===== src/rtl/fifo_write_arbiter_pkg.sv =====
// Shared types and the rotating-priority search used by the FIFO write/read arbiters.
package fifo_arb_pkg;

  typedef enum logic {IDLE = 1'b0, GRANT = 1'b1} arb_state_t;

  localparam int STALL_CNT_W = 16;
  localparam int MAX_REQ     = 16;

  // First set bit of valid at or after ptr, wrapping modulo n; 0 when none is set.
  function automatic int rr_pick(input logic [MAX_REQ-1:0] valid, input int ptr, input int n);
    int   idx;
    int   win;
    logic found;
    win   = 0;
    found = 1'b0;
    for (int i = 0; i < MAX_REQ; i++) begin
      if (i < n && !found) begin
        idx = ptr + i;
        if (idx >= n) idx = idx - n;
        if (valid[idx[3:0]]) begin
          win   = idx;
          found = 1'b1;
        end
      end
    end
    return win;
  endfunction

endpackage


===== src/rtl/fifo_write_arbiter_rr_priority_pick.sv =====
// Combinational rotating-priority search; shared with the read-side scheduler.
module rr_priority_pick
  import fifo_arb_pkg::*;
#(
  parameter  int NUM_REQ = 4,
  localparam int ID_W    = $clog2(NUM_REQ)
) (
  input  logic [NUM_REQ-1:0] valid,
  input  logic [ID_W-1:0]    ptr,
  output logic [ID_W-1:0]    win_id,
  output logic               win_any
);

  logic [MAX_REQ-1:0] valid_ext;

  always_comb begin
    valid_ext                = '0;
    valid_ext[NUM_REQ-1:0]   = valid;
    win_id                   = ID_W'(rr_pick(valid_ext, int'(ptr), NUM_REQ));
    win_any                  = |valid;
  end

endmodule


===== src/rtl/fifo_write_arbiter.sv =====
// Round-robin arbiter sharing the async FIFO write port among NUM_REQ producers.
// Define FIFO_PKT_LOCK_EN to hold each grant until the last word of a packet.
module fifo_write_arbiter
  import fifo_arb_pkg::*;
#(
  parameter  int NUM_REQ    = 4,
  parameter  int DATA_WIDTH = 8,
  localparam int ID_WIDTH   = $clog2(NUM_REQ)
) (
  input  logic                          clk,
  input  logic                          rst,
  input  logic [NUM_REQ-1:0]            req_valid,
  input  logic [NUM_REQ*DATA_WIDTH-1:0] req_data,
  input  logic [NUM_REQ-1:0]            req_last,
  output logic [NUM_REQ-1:0]            req_ready,
  input  logic                          fifo_full,
  output logic                          fifo_wr_en,
  output logic [DATA_WIDTH-1:0]         fifo_wr_data,
  output logic [ID_WIDTH-1:0]           grant_id,
  output logic                          grant_active,
  output logic [STALL_CNT_W-1:0]        stall_cnt
);

`ifdef FIFO_PKT_LOCK_EN
  localparam bit PKT_LOCK = 1'b1;
`else
  localparam bit PKT_LOCK = 1'b0;
`endif

  arb_state_t            state_q, state_nxt;
  logic [ID_WIDTH-1:0]   rr_ptr, rr_ptr_nxt, grant_id_nxt, gid_inc;
  logic [ID_WIDTH-1:0]   pick_ptr, pick_id;
  logic [NUM_REQ-1:0]    holder_mask, pick_valid;
  logic                  pick_any, hold_valid, rotate;
  logic [DATA_WIDTH-1:0] hold_data, last_wr_data;

  assign gid_inc     = (grant_id == ID_WIDTH'(NUM_REQ - 1)) ? '0 : grant_id + ID_WIDTH'(1);
  assign holder_mask = NUM_REQ'(1) << grant_id;
  assign hold_valid  = req_valid[grant_id];
  assign hold_data   = req_data[grant_id*DATA_WIDTH +: DATA_WIDTH];
  // Without packet lock every beat is a packet boundary.
  assign rotate      = PKT_LOCK ? req_last[grant_id] : 1'b1;

  rr_priority_pick #(.NUM_REQ(NUM_REQ)) u_pick (
    .valid   (pick_valid),
    .ptr     (pick_ptr),
    .win_id  (pick_id),
    .win_any (pick_any)
  );

  always_ff @(posedge clk) begin
    if (rst) begin
      state_q   <= IDLE;
      grant_id  <= '0;
      rr_ptr    <= '0;
      stall_cnt <= '0;
    end else begin
      state_q  <= state_nxt;
      grant_id <= grant_id_nxt;
      rr_ptr   <= rr_ptr_nxt;
      if (state_q == GRANT && fifo_full && stall_cnt != '1)
        stall_cnt <= stall_cnt + STALL_CNT_W'(1);
    end
  end

  always_ff @(posedge clk) begin
    if (fifo_wr_en) last_wr_data <= hold_data;
  end

  // In GRANT the holder is excluded and the search starts just past it,
  // so the successor is known in the same cycle as the current beat.
  always_comb begin
    state_nxt    = state_q;
    grant_id_nxt = grant_id;
    rr_ptr_nxt   = rr_ptr;
    pick_valid   = req_valid;
    pick_ptr     = rr_ptr;
    case (state_q)
      IDLE: begin
        if (pick_any) begin
          state_nxt    = GRANT;
          grant_id_nxt = pick_id;
        end
      end
      GRANT: begin
        pick_valid = req_valid & ~holder_mask;
        pick_ptr   = gid_inc;
        if (!fifo_full) begin
          if (hold_valid) begin
            if (rotate) begin
              rr_ptr_nxt = gid_inc;
              if (pick_any) grant_id_nxt = pick_id;
              else          state_nxt    = IDLE;
            end
          end else if (!PKT_LOCK) begin
            state_nxt = IDLE;
          end
        end
      end
      default: state_nxt = IDLE;
    endcase
  end

  always_comb begin
    grant_active = (state_q == GRANT);
    req_ready    = '0;
    fifo_wr_en   = 1'b0;
    if (!rst && grant_active && !fifo_full) begin
      req_ready  = holder_mask;
      fifo_wr_en = hold_valid;
    end
    fifo_wr_data = fifo_wr_en ? hold_data : last_wr_data;
  end

endmodule


===== config.mk =====
export PLATFORM = ihp-sg13g2
export DESIGN_NAME = fifo_write_arbiter
export DESIGN_NICKNAME = d
export VERILOG_FILES = /design/src/rtl/fifo_write_arbiter_pkg.sv /design/src/rtl/fifo_write_arbiter_rr_priority_pick.sv /design/src/rtl/fifo_write_arbiter.sv
export SDC_FILE = /design/constraint.sdc
export NUM_CORES = 1
export LEC_CHECK = 0
export ABC_AREA = 0
export BUFFER_PORTS_ARGS = -buffer_cell sg13g2_buf_2
export CAP_MARGIN = 10
export CORE_MARGIN = 17
export CORE_UTILIZATION = 51
export CTS_CLUSTER_SIZE = 5
export DETAILED_ROUTE_END_ITERATION = 10
export GPL_ROUTABILITY_DRIVEN = 0
export PLACE_DENSITY = 0.81
export SYNTH_ARGS = -nofsm -noshare
export SYNTH_HDL_FRONTEND = slang
export SYNTH_SLANG_ARGS = --single-unit

===== constraint.sdc =====
create_clock -name clk -period 1.35 [get_ports clk]
set_input_delay 0 -clock clk [delete_from_list [all_inputs] [get_ports clk]]
set_output_delay 0 -clock clk [all_outputs]
set_load 0.005 [all_outputs]

# == Yosys cells after proc, flatten, opt, wreduce, memory -nomap -nowiden ==
# Cells that the tools add are included.
# op_classes
addsub,9
magnitude_cmp,9
n_eq_ne,4
shifts,2
n_mux,43
n_bitwise,4
reduce_logical,9
# op_table
operator,n
"32-bit by 4-bit >= comparator with 1-bit output, second input constant",3
4-bit two-way mux,9
32-bit by 6-bit indexed part select with 8-bit output,1
2-bit two-way mux,12
"4-bit by 5-bit less-than comparator with 1-bit output, second input constant",4
"16-bit by 1-bit adder with 16-bit output, second input constant",1
1-bit binary-select mux with 4-bit select,4
"16-bit != test, second input constant",1
1-bit two-way mux,14
"3-bit by 3-bit subtractor with 4-bit output, second input constant",3
8-bit two-way mux,1
"2-bit by 2-bit adder with 3-bit output, second input constant",2
4-bit AND,1
1-bit logical AND,4
4-bit NOT,1
2-bit one-hot mux with 2 select lines,1
4-bit OR reduction,1
"1-bit by 2-bit << shifter with 4-bit output, first input constant",1
"2-bit by 3-bit subtractor with 4-bit output, second input constant",1
"2-bit by 1-bit adder with 3-bit output, second input constant",1
"2-bit by 3-bit >= comparator with 1-bit output, second input constant",1
"2-bit by 3-bit less-than comparator with 1-bit output, second input constant",1
3-bit AND reduction,1
"2-bit by 1-bit adder with 2-bit output, second input constant",1
8 further kinds,10
# word_totals
reg_bits,29
inputBits,43
output_inout_bits,32
elab_cells,85

# == Depth between registers and ports, before layout ==
# Gate-level depths: netlist of run 1.
# logic_depth
depth_word,27
mapped_depth,7
mapped_depth_nobuf,6

# == Modules after synthesis ==
# Synthesis of run 1 repeated with hierarchy kept, for this count alone.
# hier_totals
hier_cells,206
area_unflattened_um2,3467.3
# by_module_without_submodules
mod,n_inst,cells_each,area_per_inst_um2
fifo_write_arbiter,1,193,3336.7
rr_priority_pick,1,13,130.6

# == Least setup slack after synthesis of run 1 ==
# Ideal clock, no wire load.
# synth_path
path_type,register -> register
start,register grant_id[0]
end,register last_wr_data[1]
setup_time_ns,0.127
t_arrival_ns,1.041
path_slack_ns,0.183
stages_incl_launch_ff,7
path_buffers,2
period_less_slack_ns,1.167
cell_sequence,dfrbpq_1 buf_2 mux2_1 mux2_1 nand2_1 buf_2 mux2_1
# synth_via
elab_chain_cells,4
# synth_rtl
item,line,source
"start, declared",fifo_write_arbiter.sv:19,"output logic [ID_WIDTH-1:0] grant_id,"
"start signal, assigned",fifo_write_arbiter.sv:59,grant_id <= grant_id_nxt;
"parallel branches: the longest is 3 deep, another holds 32-bit by 6-bit indexed part select with 8-bit output",n/a,
8-bit two-way mux (*),n/a,
net fifo_wr_data[1],fifo_write_arbiter.sv:18,"output logic [DATA_WIDTH-1:0] fifo_wr_data,"
"end signal, assigned",fifo_write_arbiter.sv:67,if (fifo_wr_en) last_wr_data <= hold_data;
"end, declared",fifo_write_arbiter.sv:35,"logic [DATA_WIDTH-1:0] hold_data, last_wr_data;"
# Mark *: on every way through the listed nets, which the timed path passes. The select of a mux whose other input is x is not followed.
# A chain may end at the register's enable or synchronous reset.

# == Final worst setup path of run 1 ==
# layout_path
start,register grant_id[0]
end,output fifo_wr_data[7]
# layout_via
elab_chain_cells,4
# layout_rtl
item,line
"parallel branches: the longest is 3 deep, another holds 32-bit by 6-bit indexed part select with 8-bit output",n/a
8-bit two-way mux (*),n/a
"end, declared",fifo_write_arbiter.sv:18
# Mark *: on every way between the ends. The select of a mux whose other input is x is not followed.

==> metrics.yaml, run 1 <==
outcome:
  status: "finished, final reports clean"
floorplanning:
  fp.coreArea_um2: 6440
  io_pins: 75
  dieArea_um2: 13300
  die_y_um: 115
  rows: 21
  fp.dieW_um: 115
  tap_cells: 0
  start_util: 0.525
sta:
  drv_fanout: 0
  timing.hold.ws_ns: 0.127
  rsz0062_at_grt: "true"
  fmax_ghz: 0.786
  fin_skew_ns: 0.00337
  drv_slew: 0
  worstMarginPinSlew_ns: 0.208
  hold_violations: 0
  setup_viol: 0
  finalCriticalPeriod_ns: 1.27
  slew_headroom: 0.917
  post-route-period-util: 0.943
worst_hold_path:
  hold_start: "fifo_full"
  min_path_type: "in -> reg"
finish:
  diodes: 0
  postLayoutCoreUtil: 0.694
  drive_gt1_frac: 0.287
  fin_cells: 321
  fin_area_um2: 4470
  final_nets: 363
  syn2layout_area_growth_pct: 32.2
critical_path:
  crit_fanout: 7
  reg2reg_to: "stall_cnt[5]"
  r2r_slack_ns: 0.11
  regToRegStartpoint: "stall_cnt[6]"
  crit_start: "grant_id[0]"
  critPathCaptureType: "output port"
  arrival_ns: 1.27
  worst_ep_required_time_ns: 1.35
  crit_path_end: "fifo_wr_data[7]"
  reg2reg_depth: 7
  cp-start-kind: "flop"
  critical_path_class: "reg -> out"
clock_network:
  cts_buffers: 9
  clk_pin_slew_ns: 0.04
  cts_setup_buffers: 0
  clk_path_buf_depth: 2
  clock_latency_ns: 0.22
  cts_htree_levels: 3
  cts-root-buf: "buf_4"
  cts_tree: "built"
  clock_sinks: 29
placement:
  dp_hpwl_um: 6020
  io_buffers: 70
  dpl.cell_count: 308
  postPlaceCellArea_um2: 4270
routing:
  drt_iter0_markers: 104
  wl_um: 7230
  ant_nets: 0
  wl_per_cell_um: 22.5
  vias_per_cell: 5.44
  dr.pass1.iters: 4
  num_vias: 1747
  drcViolationCount: 0
global_routing:
  antenna_found_initial: 0
  grtUsageTotal: 0.0780
  grt_max_degree: 9
  gr-total-overflow: 0
  grt_pass1_wl_um: 11500
  grt_pass1_vias: 1763
power:
  p_sw_uw: 538
  pwr-share-seq: 0.557
  p_per_area_nw_per_um2: 561
  p_int_uw: 1970
  leakage_uw: 0.150
  p_comb_frac: 0.261
  ir_drop_mv: 4.26
  switching_share: 0.215
  clockPowerShare: 0.182
logic_synthesis:
  synth_top_cell_by_area: "dfrbpq_1"
  synth_cells: 202
  synth_compound_area_frac: 0.0923
  synth_top_area_frac: 0.420
  ys_warn_count: 1
  synth_comb_area_leader: "simple AND/OR/NAND/NOR gates"
  yosys.area_share.simple: 0.226
  ys_seq_elements: 29
  ys_seq_area_frac: 0.420
  syn_area_um2: 3380
  synth-xor-area-share: 0.0601
  yosysUniqueCellTypes: 28
  yosys-mux-area-fraction: 0.165
  synth_top_cells_by_area: "dfrbpq_1 (42%), mux4_1 (9.0%), mux2_1 (7.5%), nor2_1 (6.4%), a21oi_1 (4.6%)"
  synth.avg_cell_area_um2: 16.7
job:
  maxCapViolCount: 0
metrics by stage:
| stage | setup TNS (ns) | total power, uW | worst slack [ns] |
|---|---|---|---|
| finish | 0 | 2510 | 0.0773 |
| global route | -0.106 | 2630 | -0.0166 |
| CTS | 0 | 2520 | 0.00784 |
| detailed placement | 0 | 2050 | 0.128 |
| global placement | 0 | 2030 | 0.151 |
| floorplan | 0 | 1820 | 0.183 |
layout by cell type (no fill, tap or decap), types with 9 or more instances in the layout:
cell / n
buf_4: 9
buf_1: 13
nand2_1: 11
xnor2_1: 9
a21oi_1: 17
nor2_1: 29
nor2b_1: 10
dfrbpq_1: 27
inv_1: 9
mux2_1: 14
buf_2: 74
tiehi: 29
per-layer routing:
layer	routed length [um]	up-vias	GRT usage
Metal2	4310	774	0.225
Metal5	0	-	0
Metal4	172	0	0
Metal1	-	945	-
Metal3	2750	28	0.103
cell families (layout without fill, tap and decap cells):
kind of cell	count (synthesis)	in the layout
simple gates	89	89
compound gates	31	31
flops	29	29
mux	22	22
buf+inv	16	107
xor+xnor	14	14
other cells	1	29
state kept, by name (all words and copies together), names as in the netlist:
name	flops
grant_active	1
grant_id	2
last_wr_data	8
rr_ptr	2
stall_cnt	16
worst min path at each step:
stage | end | slack (ns) | depth (start not counted)
2_1_floorplan | req_ready[2] | 0.11 | 3
3_3_place_gp | stall_cnt[15] | 0.18 | 2
3_5_place_dp | stall_cnt[9] | 0.19 | 2
4_1_cts | grant_active | 0.09 | 4
5_1_grt | grant_active | 0.14 | 4
6_report | grant_active | 0.13 | 4
synthesized netlist by cell type (all sizes together):
library cell,instances
nor4,2
a21oi,17
or2,3
inv,7
tiehi,1
buf,9
nand4,3
and4,2
and2,6
nand2,11
o21ai,6
mux4,8
nor2,30
a21o,3
nand3,6
a22oi,2
a221oi,3
xnor2,9
or3,1
dfrbpq,29
mux2,14
nand2b,4
xor2,5
nor2b,10
and3,1
nor3,10
power groups by stage:
stage | clock network (uW) | logic [uW] | registers [uW]
2_1_floorplan | 0 | 425 | 1390
3_3_place_gp | 0 | 631 | 1400
3_5_place_dp | 0 | 644 | 1410
4_1_cts | 472 | 651 | 1390
5_1_grt | 512 | 718 | 1400
6_report | 455 | 655 | 1400
worst max-delay path, cell delays in order, from the launching register on:
cell	delay [ns]
dfrbpq_2	0.23
mux2_1	0.18
mux2_1	0.17
nand2_1	0.07
buf_2	0.13
mux2_1	0.20
buf_2	0.09
final cells by class:
cell class | instances | area [um2]
Fill cell | 313 | 1970
Clock buffer | 9 | 131
Multi-Input combinational cell | 156 | 1870
Clock inverter | 3 | 16.3
Timing Repair Buffer | 88 | 782
Sequential cell | 29 | 1420
Tie cell | 29 | 210
Inverter | 7 | 39.9
timing repair:
action | 4_1_cts | 5_1_grt
hold endpoints to repair | 4 | 0
endpoints found under the setup margin | 8 | 11
resized for setup | 2 | 8
hold buffers | 1 | 0
Note: power is estimated with default switching activity, not from simulation.
==> inputs of run 2 (changes only) <==
--- a/config.mk
+++ b/config.mk
@@ -6,14 +6,14 @@
 export NUM_CORES = 1
 export LEC_CHECK = 0
 export ABC_AREA = 0
-export BUFFER_PORTS_ARGS = -buffer_cell sg13g2_buf_2
 export CAP_MARGIN = 10
 export CORE_MARGIN = 17
-export CORE_UTILIZATION = 51
+export CORE_UTILIZATION = 63
 export CTS_CLUSTER_SIZE = 5
 export DETAILED_ROUTE_END_ITERATION = 10
+export DONT_BUFFER_PORTS = 1
 export GPL_ROUTABILITY_DRIVEN = 0
-export PLACE_DENSITY = 0.81
+export PLACE_DENSITY = 0.82
 export SYNTH_ARGS = -nofsm -noshare
 export SYNTH_HDL_FRONTEND = slang
 export SYNTH_SLANG_ARGS = --single-unit
==> run 2 against run 1 <==
Effect of this change: die area fell by 14%; clock power barely moved; critical path depth rose by 1; first-iteration DRC count fell by 0.96%; setup slack got worse by 0.0041 ns; largest power group unchanged; clock-buffer cell count did not move; clock skew rose by 0.0018 ns; non-clock buffer count fell by 53; global-route usage rose by 1.1 points; sequential share of layout area rose by 3.8 points.
==> metrics.yaml, run 2 (synthesis results as in run 1) <==
routing:
  ant_nets: 0
  wl_per_cell_um: 27.2
  drcViolationCount: 0
  dr.pass1.iters: 4
  drt_iter0_markers: 103
  wl_um: 7280
  num_vias: 1679
  vias_per_cell: 6.26
critical_path:
  cp-start-kind: "flop"
  slowest_stage: "dfrbpq_2"
  worst_ep_required_time_ns: 1.45
  worstPathCellList: "buf_1 -> xnor2_1 -> a21o_1 -> mux2_1 -> a221oi_1 -> o21ai_1 -> nor2b_1"
  critPathCaptureType: "flop"
  critical_path_class: "reg -> reg"
  crit_fanout: 5
  crit_family: "compound AO/OA/AOI/OAI gates"
  arrival_ns: 1.38
  cp_num_buf_inv: 1
  max_stage_delay_ns: 0.22
clock_network:
  clock_sinks: 29
  clock_latency_ns: 0.21
  clk_pin_slew_ns: 0.04
  cts_htree_levels: 3
  cts-root-buf: "buf_4"
  cts_tree: "built"
  clk_path_buf_depth: 2
  cts_buffers: 9
sta:
  worstMarginPinSlew_ns: 0.232
  post-route-period-util: 0.946
  drv_slew: 0
  final.setup.worst_slack_ns: 0.0732
  finalCriticalPeriod_ns: 1.28
  fin_skew_ns: 0.00517
  setup_viol: 0
  drv_fanout: 0
  fmax_ghz: 0.783
  slew_headroom: 0.907
  hold_violations: 0
  rsz0062_at_grt: "true"
finish:
  final_common_cell: "nor2_1"
  diodes: 0
  drive_gt1_frac: 0.101
  final_nets: 310
  reg_top3: "stall_cnt x16, last_wr_data x8"
  syn2layout_area_growth_pct: 18.0
  fillers: 202
  max_flop_register: "stall_cnt"
  multi_input_area_um2: 1870
  seq_area_um2: 1420
  largest_register_ffs: 16
  final_cell_mix: "nor2_1 (30), tiehi (29), dfrbpq_1 (27), buf_1 (26), a21oi_1 (17)"
outcome:
  status: "finished, final reports clean"
global_routing:
  grt_pass1_wl_um: 11000
  antenna_found_initial: 0
  grt_pass1_vias: 1664
  grtUsageTotal: 0.0891
  gr-total-overflow: 0
  grt_max_degree: 21
power:
  ir_drop_mv: 4.63
  p_per_area_nw_per_um2: 616
  fin_total_pwr_uw: 2460
  leakage_uw: 0.0825
floorplanning:
  io_pins: 75
  rows: 18
  die_y_um: 107
  fp.coreArea_um2: 4960
  dieArea_um2: 11500
  fp.dieW_um: 107
  tap_cells: 0
  start_util: 0.681
job:
  maxCapViolCount: 0
worst_hold_path:
  min_path_type: "in -> reg"
placement:
  preCtsSetupSlack_ns: 0.0483
  dp_hpwl_um: 5800
  io_buffers: 0
[run 2: worst min-delay path, cell delays in order]
cell and delay (ns):
nand2_1 0.04, nor3_2 0.04, a21oi_1 0.08, nor3_1 0.06
[run 2: layout make-up]
class,instances,area share
multi-input combinational,156,0.469
clock buffer,9,0.0327
clock inverter,3,0.00409
timing repair buffer,35,0.0746
inverter,7,0.0100
tie,29,0.0528
sequential,29,0.357
[run 2: metrics by stage]
step | hold WS, ns | area [um2] | utilization | TNS, ns | cells
2_1_floorplan | 0.110 | 3590 | - | 0 | 230
4_1_cts | 0.00984 | 3900 | 0.786 | 0 | 262
3_5_place_dp | 0.0633 | 3730 | 0.751 | 0 | 249
6_report | 0.0537 | 3990 | 0.804 | 0 | 268
3_3_place_gp | 0.0610 | 3730 | 0.751 | 0 | 249
5_1_grt | 0.0663 | 3990 | 0.804 | -0.00242 | 268
[run 2: report_power, final]
group	total [uW]	internal, uW	switching [uW]
clock network	457	250	207
registers	1400	1360	41.5
logic	603	318	285
[run 2: path summary, 6_finish.rpt]
check | slack, ns | cells after the start | endpoint | from
hold / removal | 0.05 | 4 | stall_cnt[11] | fifo_full
setup / recovery | 0.07 | 7 | grant_id[1] | grant_id[0]
setup reg to reg | 0.07 | 7 | grant_id[1] | grant_id[0]
hold reg to reg | 0.32 | 1 | last_wr_data[7] | last_wr_data[7]
[run 2: timing repair]
action,CTS,global route
pin swaps,0,3
endpoints found under the hold margin,21,0
resized for setup,4,10
hold buffers,1,0
setup buffers,0,3
setup endpoints to repair,8,18
[run 2: per-layer routing]
layer | GRT usage | vias to the layer above | wire [um]
Metal5 | 0 | - | 0
Metal4 | 0 | 0 | 187
Metal3 | 0.127 | 44 | 2990
Metal2 | 0.244 | 797 | 4100
Metal1 | - | 838 | -
==> inputs of run 3 (changes only) <==
--- a/config.mk
+++ b/config.mk
@@ -8,12 +8,13 @@
 export ABC_AREA = 0
 export CAP_MARGIN = 10
 export CORE_MARGIN = 17
-export CORE_UTILIZATION = 63
+export CORE_UTILIZATION = 49
+export CTS_BUF_LIST = sg13g2_buf_8
 export CTS_CLUSTER_SIZE = 5
 export DETAILED_ROUTE_END_ITERATION = 10
 export DONT_BUFFER_PORTS = 1
 export GPL_ROUTABILITY_DRIVEN = 0
-export PLACE_DENSITY = 0.82
+export PLACE_DENSITY = 0.66
 export SYNTH_ARGS = -nofsm -noshare
 export SYNTH_HDL_FRONTEND = slang
 export SYNTH_SLANG_ARGS = --single-unit
==> run 3 against run 2 <==
Effect of this change: die area up 19%; design area about the same; register-to-register slack better by 0.05 ns; largest cell class unchanged; utilization down 19 points; critical endpoint is now fifo_wr_data[1]; worst hold slack better by 0.027 ns.
==> metrics.yaml, run 3 (synthesis results as in run 1) <==
critical_path:
  max_stage_delay_ns: 0.24
  slowest_stage: "dfrbpq_2"
  worstPathCellList: "mux2_1 -> mux2_1 -> nand2_1 -> buf_1 -> mux2_1 -> buf_1"
  crit_fanout: 8
  reg2reg_depth: 7
  regToRegStartpoint: "stall_cnt[8]"
  critical_path_class: "reg -> out"
  cp-start-kind: "flop"
  worst_ep_required_time_ns: 1.35
  crit_family: "multiplexers"
  arrival_ns: 1.26
  reg2reg_to: "stall_cnt[1]"
  critPathCaptureType: "output port"
  r2r_slack_ns: 0.12
  cp_num_buf_inv: 2
  crit_top_cell: "mux2_1"
global_routing:
  grtUsageTotal: 0.0708
  grt_pass1_wl_um: 10700
  gr-total-overflow: 0
  grt_max_degree: 21
  antenna_found_initial: 0
  grt_pass1_vias: 1627
finish:
  fin_cells: 263
  diodes: 0
  fin_area_um2: 3990
  postLayoutCoreUtil: 0.609
  drive_gt1_frac: 0.0798
  final_nets: 305
  max_flop_register: "stall_cnt"
  syn2layout_area_growth_pct: 18.1
  fillers: 354
  final_cell_mix: "nor2_1 (29), tiehi (29), dfrbpq_1 (28), buf_1 (22), a21oi_1 (17)"
  reg_top3: "stall_cnt x16, last_wr_data x8"
  multi_input_area_um2: 1840
  largest_register_ffs: 16
  seq_area_um2: 1420
worst_hold_path:
  min_path_type: "in -> reg"
  hold_path_depth: 4
  hold_start: "fifo_full"
  min_to: "stall_cnt[11]"
placement:
  dpl.cell_count: 247
  preCtsSetupSlack_ns: 0.0435
  io_buffers: 0
  dp_hpwl_um: 5600
  postPlaceCellArea_um2: 3710
sta:
  drv_fanout: 0
  fmax_ghz: 0.794
  final.setup.worst_slack_ns: 0.0904
  finalCriticalPeriod_ns: 1.26
  drv_slew: 0
  rsz0062_at_grt: "true"
  hold_violations: 0
  post-route-period-util: 0.933
  fin_skew_ns: 0.00183
  slew_headroom: 0.894
  timing.hold.ws_ns: 0.0802
  setup_viol: 0
  worstMarginPinSlew_ns: 0.266
routing:
  drcViolationCount: 0
  ant_nets: 0
  vias_per_cell: 5.81
  dr.pass1.iters: 4
  num_vias: 1527
  wl_per_cell_um: 26.5
  wl_um: 6970
  drt_iter0_markers: 84
clock_network:
  cts_htree_levels: 3
  cts_buffers: 9
  clk_pin_slew_ns: 0.02
  clock_latency_ns: 0.17
  cts_tree: "built"
  clk_path_buf_depth: 2
  cts-root-buf: "buf_8"
  clock_sinks: 29
floorplanning:
  tap_cells: 0
  start_util: 0.516
  dieArea_um2: 13700
  io_pins: 75
  fp.coreArea_um2: 6550
  fp.dieW_um: 117
  die_y_um: 117
  rows: 21
power:
  p_per_area_nw_per_um2: 679
  leakage_uw: 0.177
  ir_drop_mv: 4.24
outcome:
  status: "finished, final reports clean"
job:
  maxCapViolCount: 0
-- run 3: changes by cell type in the layout (fill, tap and decap cells not counted), moves of 2 or more --
cell,previous run,this run
buf_1,26,22
buf_8,1,9
nor4_1,0,2
nor4_2,2,0
buf_4,10,2
-- run 3: metal layers --
layer	part of all wire	track usage	up-vias	wire (um)
Metal1	-	-	830	-
Metal2	0.56	0.176	681	3890
Metal3	0.44	0.115	16	3040
Metal4	0.0063	0	0	44
Metal5	0	0	-	0
-- run 3: report_power, final --
group	total, uW	internal (uW)	switching (uW)
Combinational	570	304	266
Clock	736	494	243
Sequential	1400	1360	44.6
Total	2710	2160	553
-- run 3: what timing repair did --
item,CTS,global route
setup buffers,0,0
gates resized for setup,2,7
endpoints found under the setup margin,7,10
hold buffers,1,0
endpoints found under the hold margin,21,0
pin swaps,0,0
-- run 3: how the worst max path moves through the flow --
stage,slack (ns),endpoint,cells after the start,startpoint
after global routing,-0.004,fifo_wr_data[1],6,grant_id[0]
after CTS,0.01,grant_id[0],7,grant_active
after detailed placement,0.04,grant_id[0],7,grant_active
after floorplan,0.18,last_wr_data[1],6,grant_id[0]
after global placement,0.12,grant_id[1],6,grant_id[0]
final,0.09,fifo_wr_data[1],6,grant_id[0]
-- run 3: stage by stage --
| stage | total power, uW | TNS [ns] |
|---|---|---|
| 2_1_floorplan | 1820 | 0 |
| 3_3_place_gp | 1940 | 0 |
| 3_5_place_dp | 1960 | 0 |
| 4_1_cts | 2720 | 0 |
| 5_1_grt | 2830 | -0.00352 |
| 6_report | 2710 | 0 |
-- run 3: cell type report --
type                            instances  share of cell area
Clock buffer                            9              0.0532
Clock inverter                          3             0.00409
Inverter                                7              0.0100
Multi-Input combinational cell        156               0.461
Sequential cell                        29               0.356
Tie cell                               29              0.0527
Timing Repair Buffer                   30              0.0627
-- run 3: tightest hold or removal path, cell delays in order --
cell	delay (ns)
nand2_1	0.05
nor3_1	0.06
a21oi_1	0.07
nor3_1	0.03
